==> config.mk <==
export PLATFORM = asap7
export DESIGN_NAME = cache_ri
export DESIGN_NICKNAME = d
export VERILOG_FILES = /design/src/rtl/cache_ri.sv
export SDC_FILE = /design/constraint.sdc
export NUM_CORES = 1
export LEC_CHECK = 0
export ABC_AREA = 1
export ABC_CLOCK_PERIOD_IN_PS = 677
export BUFFER_PORTS_ARGS = -buffer_cell BUFx2_ASAP7_75t_R
export CAP_MARGIN = 10
export CORE_MARGIN = 3
export CORE_UTILIZATION = 54
export CORNER = BC
export DETAILED_ROUTE_END_ITERATION = 6
export GPL_ROUTABILITY_DRIVEN = 0
export GPL_TIMING_DRIVEN = 0
export HOLD_SLACK_MARGIN = 5.0
export PLACE_DENSITY = 0.88
export SYNTH_ARGS = -nofsm -noshare
export SYNTH_HDL_FRONTEND = slang
export SYNTH_SLANG_ARGS = --single-unit
==> constraint.sdc <==
# times in ps, capacitances in fF
create_clock -name clk -period 677 [get_ports clk]
set_input_delay 169.25 -clock clk [delete_from_list [all_inputs] [get_ports clk]]
set_output_delay 169.25 -clock clk [all_outputs]
set_load 1 [all_outputs]
==> src/rtl/cache_ri.sv <==
// Refill/IO engine behind the cache front end: burst line refills into the data/tag RAMs
// and single uncached bus transfers, both acknowledged with a one-cycle cmd_ready pulse.
module cache_ri #(
  parameter int SIZE            = 8192,
  parameter int DATA_ADDR_WIDTH = $clog2(SIZE / 16),
  parameter int TAG_ADDR_WIDTH  = 32 - (DATA_ADDR_WIDTH + 2)
) (
  input  logic                         clk,
  input  logic                         rest,
  input  logic [3:0]                   cmd,
  input  logic                         cmd_valid,
  output logic                         cmd_ready,
  input  logic [31:0]                  req_address,
  input  logic [3:0]                   req_byteEnable,
  input  logic                         req_read,
  input  logic                         req_write,
  input  logic [31:0]                  req_writeData,
  input  logic [1:0]                   fill_way,
  output logic [31:0]                  rsp_readData,
  output logic                         rsp_readDataValid,
  output logic [31:0]                  m1_address,
  output logic [3:0]                   m1_byteEnable,
  output logic                         m1_read,
  output logic                         m1_write,
  output logic [31:0]                  m1_writeData,
  output logic [2:0]                   m1_burstCount,
  input  logic                         m1_waitRequest,
  input  logic [31:0]                  m1_readData,
  input  logic                         m1_readDataValid,
  output logic [DATA_ADDR_WIDTH-1:0]   data_wAddr,
  output logic [1:0]                   data_wWay,
  output logic [31:0]                  data_wData,
  output logic                         data_wEn,
  output logic [3:0]                   data_wByteEn,
  output logic [DATA_ADDR_WIDTH-3:0]   tag_wAddr,
  output logic [1:0]                   tag_wWay,
  output logic [31:0]                  tag_wData,
  output logic                         tag_wEn
);

  typedef enum logic [2:0] {IDLE, RB_REQ, RB_DATA, TAG_WR, IO_REQ, IO_WAIT, DONE} stateT;

  localparam logic [3:0] CMD_RB   = 4'h1;
  localparam logic [3:0] CMD_IORW = 4'h2;

  stateT       state, stateNext;
  logic [1:0]  beat;
  logic [3:0]  cmdQ;
  logic [31:0] addrQ;
  logic [3:0]  byteEnQ;
  logic        readQ;
  logic        writeQ;
  logic [31:0] writeDataQ;
  logic [1:0]  wayQ;
  logic [31:0] rspData;
  logic [31:0] mergeData;
  logic        criticalBeat;

  assign criticalBeat = (beat == addrQ[3:2]);
  assign rsp_readData = rspData;

  always_ff @(posedge clk) begin
    if (rest) begin
      state      <= IDLE;
      beat       <= '0;
      cmdQ       <= '0;
      addrQ      <= '0;
      byteEnQ    <= '0;
      readQ      <= 1'b0;
      writeQ     <= 1'b0;
      writeDataQ <= '0;
      wayQ       <= '0;
      rspData    <= '0;
    end else begin
      state <= stateNext;
      if (state == IDLE && cmd_valid) begin
        cmdQ       <= cmd;
        addrQ      <= req_address;
        byteEnQ    <= req_byteEnable;
        readQ      <= req_read;
        writeQ     <= req_write;
        writeDataQ <= req_writeData;
        wayQ       <= fill_way;
      end
      if (state == RB_REQ) begin
        beat <= '0;
      end
      // The requester's word is captured as it streams past, whatever its position in the burst
      if (state == RB_DATA && m1_readDataValid) begin
        beat <= beat + 2'd1;
        if (readQ && criticalBeat) begin
          rspData <= m1_readData;
        end
      end
      if (state == IO_WAIT && m1_readDataValid) begin
        rspData <= m1_readData;
      end
    end
  end

  always_comb begin
    mergeData = m1_readData;
    for (int i = 0; i < 4; i++) begin
      if (byteEnQ[i]) begin
        mergeData[8*i +: 8] = writeDataQ[8*i +: 8];
      end
    end
  end

  always_comb begin
    stateNext         = state;
    cmd_ready         = 1'b0;
    rsp_readDataValid = 1'b0;
    m1_address        = '0;
    m1_byteEnable     = '0;
    m1_read           = 1'b0;
    m1_write          = 1'b0;
    m1_writeData      = '0;
    m1_burstCount     = '0;
    data_wAddr        = '0;
    data_wWay         = '0;
    data_wData        = '0;
    data_wEn          = 1'b0;
    data_wByteEn      = '0;
    tag_wAddr         = '0;
    tag_wWay          = '0;
    tag_wData         = '0;
    tag_wEn           = 1'b0;
    case (state)
      IDLE: begin
        if (cmd_valid) begin
          case (cmd)
            CMD_RB:   stateNext = RB_REQ;
            CMD_IORW: stateNext = IO_REQ;
            default:  stateNext = DONE;
          endcase
        end
      end
      RB_REQ: begin
        m1_read       = 1'b1;
        m1_address    = {addrQ[31:4], 4'h0};
        m1_burstCount = 3'd4;
        m1_byteEnable = 4'hF;
        if (!m1_waitRequest) begin
          stateNext = RB_DATA;
        end
      end
      RB_DATA: begin
        if (m1_readDataValid) begin
          data_wEn     = 1'b1;
          data_wAddr   = {addrQ[DATA_ADDR_WIDTH+1:4], beat};
          data_wWay    = wayQ;
          data_wByteEn = 4'hF;
          data_wData   = (writeQ && criticalBeat) ? mergeData : m1_readData;
          if (beat == 2'd3) begin
            stateNext = TAG_WR;
          end
        end
      end
      TAG_WR: begin
        tag_wEn                          = 1'b1;
        tag_wAddr                        = addrQ[DATA_ADDR_WIDTH+1:4];
        tag_wWay                         = wayQ;
        tag_wData[TAG_ADDR_WIDTH]        = 1'b1;
        tag_wData[TAG_ADDR_WIDTH-1:0]    = addrQ[31:DATA_ADDR_WIDTH+2];
        stateNext                        = DONE;
      end
      IO_REQ: begin
        // A request with neither read nor write set completes without touching the bus
        if (!readQ && !writeQ) begin
          stateNext = DONE;
        end else begin
          m1_address    = addrQ;
          m1_byteEnable = byteEnQ;
          m1_burstCount = 3'd1;
          m1_read       = readQ;
          m1_write      = writeQ;
          m1_writeData  = writeDataQ;
          if (!m1_waitRequest) begin
            stateNext = readQ ? IO_WAIT : DONE;
          end
        end
      end
      IO_WAIT: begin
        if (m1_readDataValid) begin
          stateNext = DONE;
        end
      end
      DONE: begin
        cmd_ready         = 1'b1;
        rsp_readDataValid = readQ && (cmdQ == CMD_RB || cmdQ == CMD_IORW);
        stateNext         = IDLE;
      end
      default: stateNext = IDLE;
    endcase
  end

endmodule

Yosys cells after proc, flatten, opt, wreduce, memory -nomap -nowiden
Index checks and enable logic that the tools add are counted.

operators by class
  add/subtract/negate cells = 1
  $mul = 0
  div/mod/pow operators = 0
  reduce and logical (&&, ||, !) cells = 16
  magnitude comparators = 0
  shifts and indexed selects = 0
  eq/ne operators = 18
  muxes and demuxes = 48
  bitwise logic cells = 0

operators with widths
  operator            number
  $mux 32             9
  $pmux 32 s2         1
  $mux 8              4
  $mux 22             1
  $mux 3              7
  $mux 9              2
  $pmux 3 s6          1
  $mux 2              6
  $mux 4              3
  $pmux 3 s2          2
  $eq 3x3->1 const B  3
  $mux 1              9
  $eq 4x1->1 const B  2
  $eq 4x2->1 const B  2
  $ne 2x2->1 const B  4
  $pmux 4 s2          1
  $logic_and 1x1->1   7
  $mux 7              1
  $eq 3x2->1 const B  2
  $reduce_and 6->1    1
  $reduce_bool 2->1   3
  $eq 3x1->1 const B  1
  $logic_not 3->1     1
  $ne 3x3->1 const B  1
  other kinds (8)     9

storage, ports and cells
  bits in read-only memories = 0
  memory bits (writable) = 0
  output and inout bits = 197
  bits of input ports = 113
  bits in latches = 0
  logic and storage cells = 93
  memories = 0
  register bits after elaboration = 113

Depth between registers and ports, before layout
Gate-level depths: netlist of run 1.

  word-level depth = 5
  gate-level depth with buffers = 9
  gate-level depth less buffers = 8

Worst setup path after synthesis of run 1
OpenSTA, ideal clock, no wires.

  kind = input -> output
  start = in m1_readDataValid
  end = out data_wByteEn[0]
  data required time = 507.8 ps
  arrival = 263.6 ps
  path slack = 244.1 ps
  cell stages on the path = 5
  path buffers = 3
  cells stage by stage = NAND2x2 -> BUFx4f -> BUFx2 -> INVx1 -> BUFx2

between the ends
  cells in the longest elaborated chain, start to end = 2

RTL lines
  element          line  text
  start, declared  29    input logic m1_readDataValid,
  $mux 4           149   if (m1_readDataValid) begin
  $mux 4           129   case (state)
  end, declared    34    output logic [3:0] data_wByteEn,

Every way passes these cells.

Worst setup path in the final report of run 1
Same ends and word-level chain as after synthesis.

==> key figures, run 1 <==
Yosys
  – Ys async rst share: 0%
  – Adder-Cell Fraction of Synth Area: 0%
  – Synthesized instance count: about 750
  – Post-synthesis simple-gate area fraction: a little under a quarter
  – Syn_area_per_cell: about 0.12 um2
  – Compound-Gate Fraction of Synth Area: between 20% and 30%
  – Area leader, netlist: DFFHQNx1
  – Main combinational cell family by area after synthesis: compound AO/OA/AOI/OAI gates
  – Ys flop type: DFFHQNx1
  – Synthesis-stage register bit count: between 100 and 150
  – Largest cells by area after synthesis: DFFHQNx1 36%, OA211x2 9.7%, AOI21x1 9.0%
  – Number of synthesis warnings: 1
  – Netlist cell types: 25
  – Top-area cell type share of the netlist area: a little over a third
  – XOR/XNOR share of the synthesized area: 0.5279%
  – Mapped Area: slightly above 90 um2
  – Sequential-to-total area share from yosys stat: 36.15%

Timing
  – Post-Route Setup TNS: 0 ps
  – RSZ-0062 raised after global routing: false
  – Slew Limit Fails: 0
  – Max Clk Rate: 2054 MHz
  – Clk_skew: 3.172 ps
  – Final period util: just over 70%
  – Worst slew margin: 83.52%
  – Post-route setup slack: 190.2 ps
  – Hold Violations, Final: 0
  – Worst-margin pin slew: 52.75 ps
  – Crit path time final: 486.8 ps
  – Setup violators final: 0

Drt
  – Average vias per placed instance: 6.584
  – Routed WL: 3098 um
  – DRT M2 WL: 890 um
  – DRT iter0 DRCs: between 200 and 250
  – Residual DRC: 0
  – Via count: 7822
  – Drt first pass iters: 4
  – Routed WL per cell: 2.608 um
  – Final ANT Viol Nets: 0
  – DR top layer: M5
  – M3 routed WL: 1343 um
  – M4 wire len: ~500 um

Global routing
  – First-pass GRT wire length: 4464 um
  – Number of global-route vias before repair: 7449
  – Largest net degree at the start of global routing: 17
  – Total GRT Usage: about a tenth
  – Total gr overflow: 0

Clock tree
  – Clk buf depth: 2
  – H-tree levels: 4
  – TritonCTS sink count: 113
  – CTS tree: built
  – Worst-path clk slew: 10 ps
  – Post-CTS sizing: 0
  – Clk root buf: BUFx4
  – Post-CTS Setup Inserts: 0
  – Skew-Pair Late Insertion Delay: 61 ps
  – Total CTS buffers: 17
  – Hold Buf Count CTS: 0

Floorplan
  – I/O Pins: 310
  – Num rows: 47
  – Die area: 360.7 um2
  – Die Span X: 18.99 um
  – DIE HEIGHT: 18.99 um
  – Effective utilization at floorplan: 55.42%
  – Core Area: 164.5 um2

Min path
  – Hold WC Path Type: reg2reg

Worst setup path
  – Critical path class: in2out
  – Setup crit end kind: output port
  – Largest fanout on the critical path: 10
  – Worst Setup Start Kind: input port
  – Critical Path AT: 318 ps
  – CP required: 508 ps

Layout
  – Ant diodes: 0
  – Fin nets: 1194
  – Share of cells above drive strength 1: 54.57%
  – P&R area growth vs syn: 33.96%
  – Post-Layout Cell Count: approximately 1200
  – Commonest non-fill, non-tap cell in the layout: BUFx2
  – Final instance area: between 100 and 150 um2
  – Most frequent cells in the layout: 346 x BUFx2, 113 x DFFHQNx1, 111 x INVx1

Place
  – Dpl cell area: 116.0 um2
  – Post-Place Cells: 1156
  – Buffers on Ports: 298
  – Dpl ws: 194.7 ps
  – Post-DP HPWL: 2605 um

Flow run
  – Max Cap Viol: 0

Pwr
  – Pwr/cell area: between 10000 and 15000 nW/um2
  – VDD IR max: about 3.6 mV
  – Leak Pwr: 80.29 nW

Status
  – Status: finished, final reports clean
## sequential cells by signal, indices dropped and copies added, names as in the netlist
signal and cells:
writeDataQ 32, cmdQ 4, writeQ 1, byteEnQ 4, beat 2, wayQ 2, readQ 1, rsp_readData 32
addrQ 32, state 3
## logic make-up (layout without fill, tap and decap cells)
logic type | count (synthesis) | in the layout
other cells | 1 | 11
simple gates | 229 | 229
xor+xnor | 3 | 3
flops | 113 | 113
buf+inv | 186 | 516
compound gates | 222 | 222
## cell usage after synthesis (5+ instances only)
cell        n
DFFHQNx1  113
NAND2x1    91
NOR2x2      9
OA21x2     38
AOI21x1    70
OA211x2    76
OAI21x1    36
INVx1     111
BUFx3      15
AND2x2     60
NAND2x2     5
BUFx4f      5
NOR2x1     54
BUFx6f      5
BUFx2      46
## per-stage QoR
stage	hold slack, ps	power, mW	utilization [%]
6_report	46.51	1.282	74.24
5_1_grt	48.28	1.321	74.24
4_1_cts	46.59	1.286	74.24
3_5_place_dp	46.20	0.9373	70.56
3_3_place_gp	45.71	0.9314	70.56
2_1_floorplan	46.72	0.8217	-
## per-layer routing
layer / global-route usage (%) / up-vias
M1: - / 3039
M2: 17.05 / 3982
M3: 18.68 / 573
M4: 7.869 / 228
M5: 6.810 / 0
M6: 0 / 0
M7: 0 / -
## report_power, final
| part | switching (mW) | leakage [nW] | total [mW] | internal, mW |
|---|---|---|---|---|
| Clock | 0.113 | 5.66 | 0.351 | 0.239 |
| Sequential | 0.0679 | 18.4 | 0.441 | 0.373 |
| Combinational | 0.266 | 56.3 | 0.491 | 0.224 |
## path summary, 6_finish.rpt
| kind | startpoint | end | slack (ps) | cells after the start |
|---|---|---|---|---|
| max | m1_readDataValid | data_wByteEn[0] | 190 | 7 |
| min | rsp_readData[2] | rsp_readData[2] | 47 | 3 |
| max reg2reg | state[0] | addrQ[27] | 473 | 7 |
| min reg2reg | rsp_readData[2] | rsp_readData[2] | 47 | 3 |
## layout make-up
cell class / instances / area (um2)
multi-input combinational: 454 / 47.05
fill: 871 / 42.37
sequential: 113 / 32.95
timing repair buffer: 298 / 21.72
buffer: 71 / 5.978
clock buffer: 28 / 5.759
inverter: 115 / 5.118
tap: 94 / 2.741
tie: 11 / 0.4811
clock inverter: 4 / 0.2916
## worst max-delay path, stage by stage
cell and delay (ps):
BUFx2 17, NAND2x2 15, BUFx4f 21, BUFx2 32
INVx1 21, BUFx2 19, BUFx2 14
Power figures use the tool's default switching activity.
==> inputs of run 2 (changes only) <==
ABC_CLOCK_PERIOD_IN_PS = 430   (was 677)
CORE_UTILIZATION = 45   (was 54)
PLACE_DENSITY = 0.79   (was 0.88)
clock period = 430 ps   (was 677 ps; I/O delays follow)
==> run 2 against run 1 <==
Compared with the run above:
- clock power increased by 72%
- design area increased by 0.63%
- sequential power increased by 57%
- flip-flop and latch count unchanged
- worst setup slack got worse by 150 ps
- global-route usage decreased by 1.0 points
- largest cell class unchanged
==> key figures, run 2 (synthesis gave the netlist of run 1 again) <==
Floorplan
  – Core Area: 195.6 um2 (was 164.5 um2)
  – Effective utilization at floorplan: 46.60% (was 55.42%)
  – Die area: 409.3 um2 (was 360.7 um2)
  – I/O Pins: 310 (unchanged)
  – DIE HEIGHT: 20.23 um (was 18.99 um)
  – Num rows: 51 (was 47)
  – Die Span X: 20.23 um (was 18.99 um)

Drt
  – Routed WL: 3147 um (was 3098 um)
  – Final ANT Viol Nets: 0 (unchanged)
  – M4 wire len: 488 um (was 502 um)
  – M3 routed WL: 1321 um (was 1343 um)
  – Average vias per placed instance: 6.574 (was 6.584)
  – DRT M2 WL: 935 um (was 890 um)
  – DR top layer: M5 (unchanged)
  – Via count: 7856 (was 7822)
  – Drt first pass iters: 3 (was 4)
  – Residual DRC: 0 (unchanged)
  – Routed WL per cell: 2.633 um (was 2.608 um)
  – DRT iter0 DRCs: 159 (was 205)

Place
  – Buffers on Ports: 298 (unchanged)
  – Post-DP HPWL: 2670 um (was 2605 um)
  – Dpl ws: 69.86 ps (was 194.7 ps)

Pwr
  – Sequential share of power: 33.5% (was 34.4%)
  – Leak Pwr: 80.98 nW (was 80.29 nW)
  – P_sw: 0.7130 mW (was 0.4467 mW)
  – Pwr/cell area: 16820 nW/um2 (was 10500 nW/um2)
  – Total power: 2.067 mW (was 1.282 mW)
  – Logic pwr share: 37.2% (was 38.3%)
  – Int Power: 1.354 mW (was 0.8357 mW)
  – Sw frac: 34.50% (was 34.83%)
  – Clock share of power: 29.3% (was 27.4%)
  – VDD IR max: 5.429 mV (was 3.650 mV)

Global routing
  – Total GRT Usage: 9.105% (was 10.14%)
  – First-pass GRT wire length: 4520 um (was 4464 um)
  – Total gr overflow: 0 (unchanged)
  – Number of global-route vias before repair: 7494 (was 7449)
  – Largest net degree at the start of global routing: 17 (unchanged)

Min path
  – Hold WC Path Type: reg2reg (unchanged)
  – Cell count of the worst hold path: 3 (unchanged)
  – Hold path start: rsp_readData[8] (was rsp_readData[2])
  – Endpoint, Worst Hold: rsp_readData[8] (was rsp_readData[2])

Worst setup path
  – Worst Path Buf+Inv: 7 (was 6)
  – Largest fanout on the critical path: 10 (unchanged)
  – Crit path cell chain: BUFx4f -> INVx1 -> AND3x4 -> NAND2x2 -> BUFx4f -> BUFx2 -> INVx1 -> BUFx2 -> BUFx2 (was BUFx2 -> NAND2x2 -> BUFx4f -> BUFx2 -> INVx1 -> BUFx2 -> BUFx2)
  – Critical path class: reg2out (was in2out)
  – R2r setup slk: 225 ps (was 473 ps)
  – CP required: 323 ps (was 508 ps)
  – Critical Path AT: 279 ps (was 318 ps)
  – RR Startpoint: state[0] (unchanged)
  – Slowest cell delay on critical path: 38 ps (was 32 ps)
  – Register-to-Register Path Depth: 8 (was 7)
  – Slowest-stage cell, CP: DFFHQNx1 (was BUFx2)
  – Cell family with most CP delay: buffers and inverters (unchanged)
  – Worst Setup Start Kind: flip-flop (was input port)
  – RR Endpoint: rsp_readData[27] (was addrQ[27])
  – Setup crit end kind: output port (unchanged)
  – CP most frequent cell: BUFx2 (unchanged)

Timing
  – Max Clk Rate: 2590 MHz
  – RSZ-0062 raised after global routing: false (unchanged)
  – Slew Limit Fails: 0 (unchanged)
  – Post-Route Setup TNS: 0 ps (unchanged)
  – Crit path time final: 386.1 ps
  – Worst slew margin: 83.10% (was 83.52%)
  – Post-route setup slack: 43.94 ps (was 190.2 ps)
  – Final period util: 89.78%
  – Clk_skew: 3.621 ps (was 3.172 ps)
  – Setup violators final: 0 (unchanged)
  – Hold Violations, Final: 0 (unchanged)
  – Worst-margin pin slew: 54.07 ps (was 52.75 ps)

Clock tree
  – Clk buf depth: 2 (unchanged)
  – Total CTS buffers: 17 (unchanged)
  – CTS tree: built (unchanged)
  – Post-CTS Setup Inserts: 0 (unchanged)
  – Worst-path clk slew: 11 ps (was 10 ps)
  – Hold Buf Count CTS: 0 (unchanged)
  – Skew-Pair Late Insertion Delay: 61 ps (about the same)
  – H-tree levels: 4 (unchanged)
  – Clk root buf: BUFx4 (unchanged)
  – Post-CTS sizing: 0 (unchanged)
  – TritonCTS sink count: 113 (unchanged)

Layout
  – Share of cells above drive strength 1: 54.53% (was 54.57%)
  – Most frequent cells in the layout: 344 x BUFx2, 113 x DFFHQNx1, 111 x INVx1 (was 346 x BUFx2, 113 x DFFHQNx1, 111 x INVx1)
  – Register area: 32.95 um2 (unchanged)
  – Final Core Density: 62.83% (was 74.24%)
  – Fin nets: 1194 (unchanged)
  – Commonest non-fill, non-tap cell in the layout: BUFx2 (unchanged)
  – Ant diodes: 0 (unchanged)
  – Fillers: 1113 (was 871)
  – P&R area growth vs syn: 34.81% (was 33.96%)
  – Multi-input gate area: 47.05 um2 (unchanged)

Status
  – Status: finished, final reports clean (unchanged)

Flow run
  – Max Cap Viol: 0 (unchanged)
==> run 2: cell count changes in the layout (fill, tap and decap cells not counted), sizes merged <==
cell | before | now
BUF | 397 | 394
INV | 119 | 121
==> run 2: through the flow <==
stage	hold WS [ps]	instances	cell area (um2)
6_report	46.36	1195	122.9
5_1_grt	48.03	1195	122.9
4_1_cts	46.52	1195	122.9
3_5_place_dp	46.11	1164	116.3
3_3_place_gp	45.72	1164	116.3
2_1_floorplan	46.72	764	91.58
==> run 2: worst max path at each step <==
stage | from | end | slack [ps] | depth (start not counted)
after floorplan | m1_readDataValid | data_wByteEn[0] | 121 | 5
after global placement | m1_readDataValid | data_wByteEn[3] | 71 | 7
after detailed placement | m1_readDataValid | data_wByteEn[2] | 70 | 7
after CTS | state[1] | data_wByteEn[2] | 46 | 9
after global routing | state[1] | data_wByteEn[2] | 32 | 9
final | state[1] | data_wByteEn[3] | 44 | 9
==> run 2: power by group through the flow <==
stage	Sequential (mW)	Clock (mW)	Combinational, mW
after floorplan	0.693	0	0.600
after global placement	0.705	0	0.767
after detailed placement	0.705	0	0.773
after CTS	0.694	0.608	0.776
after global routing	0.700	0.622	0.812
final	0.693	0.605	0.769
==> run 2: final cells by class <==
type	instances	share of cell area [%]
plain buffers	71	4.865
clock buffers	25	4.925
clock inverters	6	0.4391
inverters	115	4.165
multi-input cells	454	38.29
flip-flops and latches	113	26.82
well taps	102	2.421
tie cells	11	0.3916
repair buffers	298	17.68
==> run 2: routing by layer <==
layer / vias up / global-route usage, %
M1: 3038 / -
M2: 4054 / 15.46
M3: 529 / 16.50
M4: 235 / 6.770
M5: 0 / 6.558
M6: 0 / 0
M7: - / 0
==> run 2: worst reg2reg max path: stages, from the launching register on <==
cell and delay (ps):
DFFHQNx1 55, INVx2 15, NAND2x1 18, NOR2x1 15, NAND2x1 13, OAI21x1 9
BUFx3 22, BUFx3 32, AOI21x1 15
==> inputs of run 3 (changes only) <==
--- a/config.mk
+++ b/config.mk
@@ -15,5 +15,5 @@
 export DETAILED_ROUTE_END_ITERATION = 6
 export GPL_ROUTABILITY_DRIVEN = 0
-export GPL_TIMING_DRIVEN = 0
+export GPL_TIMING_DRIVEN = 1
 export HOLD_SLACK_MARGIN = 5.0
 export PLACE_DENSITY = 0.79
==> constraint.sdc (replaced) <==
# times in ps, capacitances in fF
create_clock -name clk -period 430 [get_ports clk]
set_input_delay 107.5 -clock clk [delete_from_list [all_inputs] [get_ports clk]]
set_output_delay 107.5 -clock clk [all_outputs]
set_load 0.5 [all_outputs]
==> run 3 against run 2 <==
Compared with the run above:
- non-clock buffer count fell by 62
- first-iteration DRC count rose by 35%
- utilization fell by 2.9 points
- largest cell class unchanged
- combinational power fell by 5.7%
- final cell count fell by 5.2%
- clock skew fell by 0.20 ps
==> key figures, run 3 (synthesis gave the netlist of run 1 again) <==
Status
  – Status: finished, final reports clean (unchanged)

Floorplan
  – Die Span X: 20.23 um (unchanged)
  – Num rows: 51 (unchanged)
  – Core Area: 195.6 um2 (unchanged)
  – I/O Pins: 310 (unchanged)
  – DIE HEIGHT: 20.23 um (unchanged)
  – Effective utilization at floorplan: 46.60% (unchanged)
  – Die area: 409.3 um2 (unchanged)

Worst setup path
  – Largest fanout on the critical path: 23 (was 10)
  – RR Startpoint: state[1] (was state[0])
  – Register-to-Register Path Depth: 8 (unchanged)
  – Critical Path AT: 305 ps (was 279 ps)
  – RR Endpoint: rsp_readData[25] (was rsp_readData[27])
  – CP Launch Point: state[1] (unchanged)
  – R2r setup slk: 104 ps (was 225 ps)
  – Worst Path Buf+Inv: 3 (was 7)
  – Critical Path Sink: m1_writeData[1] (was data_wByteEn[3])
  – Worst Setup Start Kind: flip-flop (unchanged)
  – Cell family with most CP delay: simple AND/OR/NAND/NOR gates (was buffers and inverters)
  – CP required: 323 ps (about the same)
  – Slowest cell delay on critical path: 56 ps (was 38 ps)
  – Crit path cell chain: NAND2x2 -> NOR2x2 -> NAND2x2 -> INVx2 -> NOR2x2 -> BUFx3 -> NOR2x1 -> BUFx2 (was BUFx4f -> INVx1 -> AND3x4 -> NAND2x2 -> BUFx4f -> BUFx2 -> INVx1 -> BUFx2 -> BUFx2)
  – Setup crit end kind: output port (unchanged)
  – Slowest-stage cell, CP: DFFHQNx1 (unchanged)
  – Stages on the worst setup path: 8 (was 9)
  – Critical path class: reg2out (unchanged)

Layout
  – Share of cells above drive strength 1: 51.89% (was 54.53%)
  – P&R area growth vs syn: 28.55% (was 34.81%)
  – Most frequent cells in the layout: 300 x BUFx2, 113 x DFFHQNx1, 110 x INVx1 (was 344 x BUFx2, 113 x DFFHQNx1, 111 x INVx1)
  – Fin nets: 1132 (was 1194)
  – Fillers: 1104 (was 1113)
  – Final instance area: 117.2 um2 (was 122.9 um2)
  – Commonest non-fill, non-tap cell in the layout: BUFx2 (unchanged)
  – Ant diodes: 0 (unchanged)

Clock tree
  – Skew-Pair Late Insertion Delay: 60 ps (was 61 ps)
  – Clk root buf: BUFx4 (unchanged)
  – Post-CTS sizing: 0 (unchanged)
  – Hold Buf Count CTS: 0 (unchanged)
  – Post-CTS Setup Inserts: 0 (unchanged)
  – CTS tree: built (unchanged)
  – H-tree levels: 4 (unchanged)
  – TritonCTS sink count: 113 (unchanged)
  – Worst-path clk slew: 11 ps (about the same)
  – Total CTS buffers: 17 (unchanged)
  – Clk buf depth: 2 (unchanged)

Global routing
  – Total gr overflow: 0 (unchanged)
  – Largest net degree at the start of global routing: 119 (was 17)
  – First-pass GRT wire length: 4173 um (was 4520 um)
  – Global route hottest layer: M3 (unchanged)
  – Grt M4 use: 6.296% (was 6.770%)
  – M3 Resource Use GR: 14.83% (was 16.50%)
  – Number of global-route vias before repair: 6952 (was 7494)
  – Total GRT Usage: 8.339% (was 9.105%)
  – GR Util M2: 13.93% (was 15.46%)

Flow run
  – Max Cap Viol: 0 (unchanged)

Timing
  – Post-route setup slack: 17.26 ps (was 43.94 ps)
  – Setup violators final: 0 (unchanged)
  – Worst-margin pin slew: 298.7 ps (was 54.07 ps)
  – Slew Limit Fails: 0 (unchanged)
  – Clk_skew: 3.420 ps (was 3.621 ps)
  – Final period util: 95.99% (was 89.78%)
  – Max Clk Rate: 2423 MHz (was 2590 MHz)
  – Hold Violations, Final: 0 (unchanged)
  – Crit path time final: 412.7 ps (was 386.1 ps)
  – Worst slew margin: 6.668% (was 83.10%)
  – Post-Route Setup TNS: 0 ps (unchanged)
  – RSZ-0062 raised after global routing: false (unchanged)

Drt
  – Drt first pass iters: 4 (was 3)
  – Average vias per placed instance: 6.448 (was 6.574)
  – Via count: 7306 (was 7856)
  – Residual DRC: 0 (unchanged)
  – Final ANT Viol Nets: 0 (unchanged)
  – Routed WL: 2896 um (was 3147 um)
  – Routed WL per cell: 2.556 um (was 2.633 um)
  – DRT iter0 DRCs: 215 (was 159)

Pwr
  – Leak Pwr: 75.46 nW (was 80.98 nW)
  – Pwr/cell area: 16650 nW/um2 (was 16820 nW/um2)
  – VDD IR max: 4.962 mV (was 5.429 mV)

Place
  – Buffers on Ports: 298 (unchanged)
  – Post-DP HPWL: 2386 um (was 2670 um)
  – Dpl cell area: 111.5 um2 (was 116.3 um2)
  – Dpl ws: 81.77 ps (was 69.86 ps)

Min path
  – Hold WC Path Type: reg2reg (unchanged)
==> run 3: where the power goes <==
part           switching [mW]  leakage [nW]  internal, mW
Sequential              0.112          18.4         0.587
Combinational           0.372          51.8         0.353
Clock                   0.176          5.34         0.351
Total                   0.660          75.5          1.29
==> run 3: through the flow <==
step	std cells	total power [mW]	utilization [%]	hold slack [ps]
6_report	1133	1.950	59.91	46.70
5_1_grt	1133	2.012	59.91	48.73
4_1_cts	1133	1.945	59.91	46.81
3_5_place_dp	1102	1.421	56.99	46.38
3_3_place_gp	1102	1.414	56.99	45.96
2_1_floorplan	764	1.281	-	44.90
==> run 3: area by class of cell <==
type / instances / area [um2] / area share [%]
Multi-Input combinational cell: 454 / 47.05 / 40.16
Sequential cell: 113 / 32.95 / 28.12
Timing Repair Buffer: 307 / 22.86 / 19.51
Clock buffer: 26 / 5.322 / 4.542
Inverter: 115 / 5.132 / 4.380
Tap cell: 102 / 2.974 / 2.539
Tie cell: 11 / 0.4811 / 0.4107
Clock inverter: 5 / 0.3937 / 0.3360
==> run 3: worst min-delay path by stage <==
stage | start | slack, ps | cells past startpoint | endpoint
after global routing | rsp_readData[17] | 49 | 3 | rsp_readData[17]
final | rsp_readData[29] | 47 | 3 | rsp_readData[29]
after detailed placement | rsp_readData[20] | 46 | 3 | rsp_readData[20]
after floorplan | rsp_readData[28] | 45 | 3 | rsp_readData[28]
after global placement | rsp_readData[21] | 46 | 3 | rsp_readData[21]
after CTS | rsp_readData[19] | 47 | 3 | rsp_readData[19]
==> run 3: worst min-delay path, delay by kind of cell (launching register included) <==
family / cells / cell delay [ps]
DFF: 1 / 34
buffers and inverters: 1 / 8
AOI/OAI and AO/OA: 2 / 15
==> run 3: routing by layer <==
metal / wire (um) / share of wire [%] / up-vias
M3: 1200 / 41 / 474
M6: 0 / 0 / 0
M5: 390 / 13 / 0
M1: - / - / 2914
M4: 430 / 15 / 218
M2: 874 / 30 / 3700
M7: 0 / 0 / -
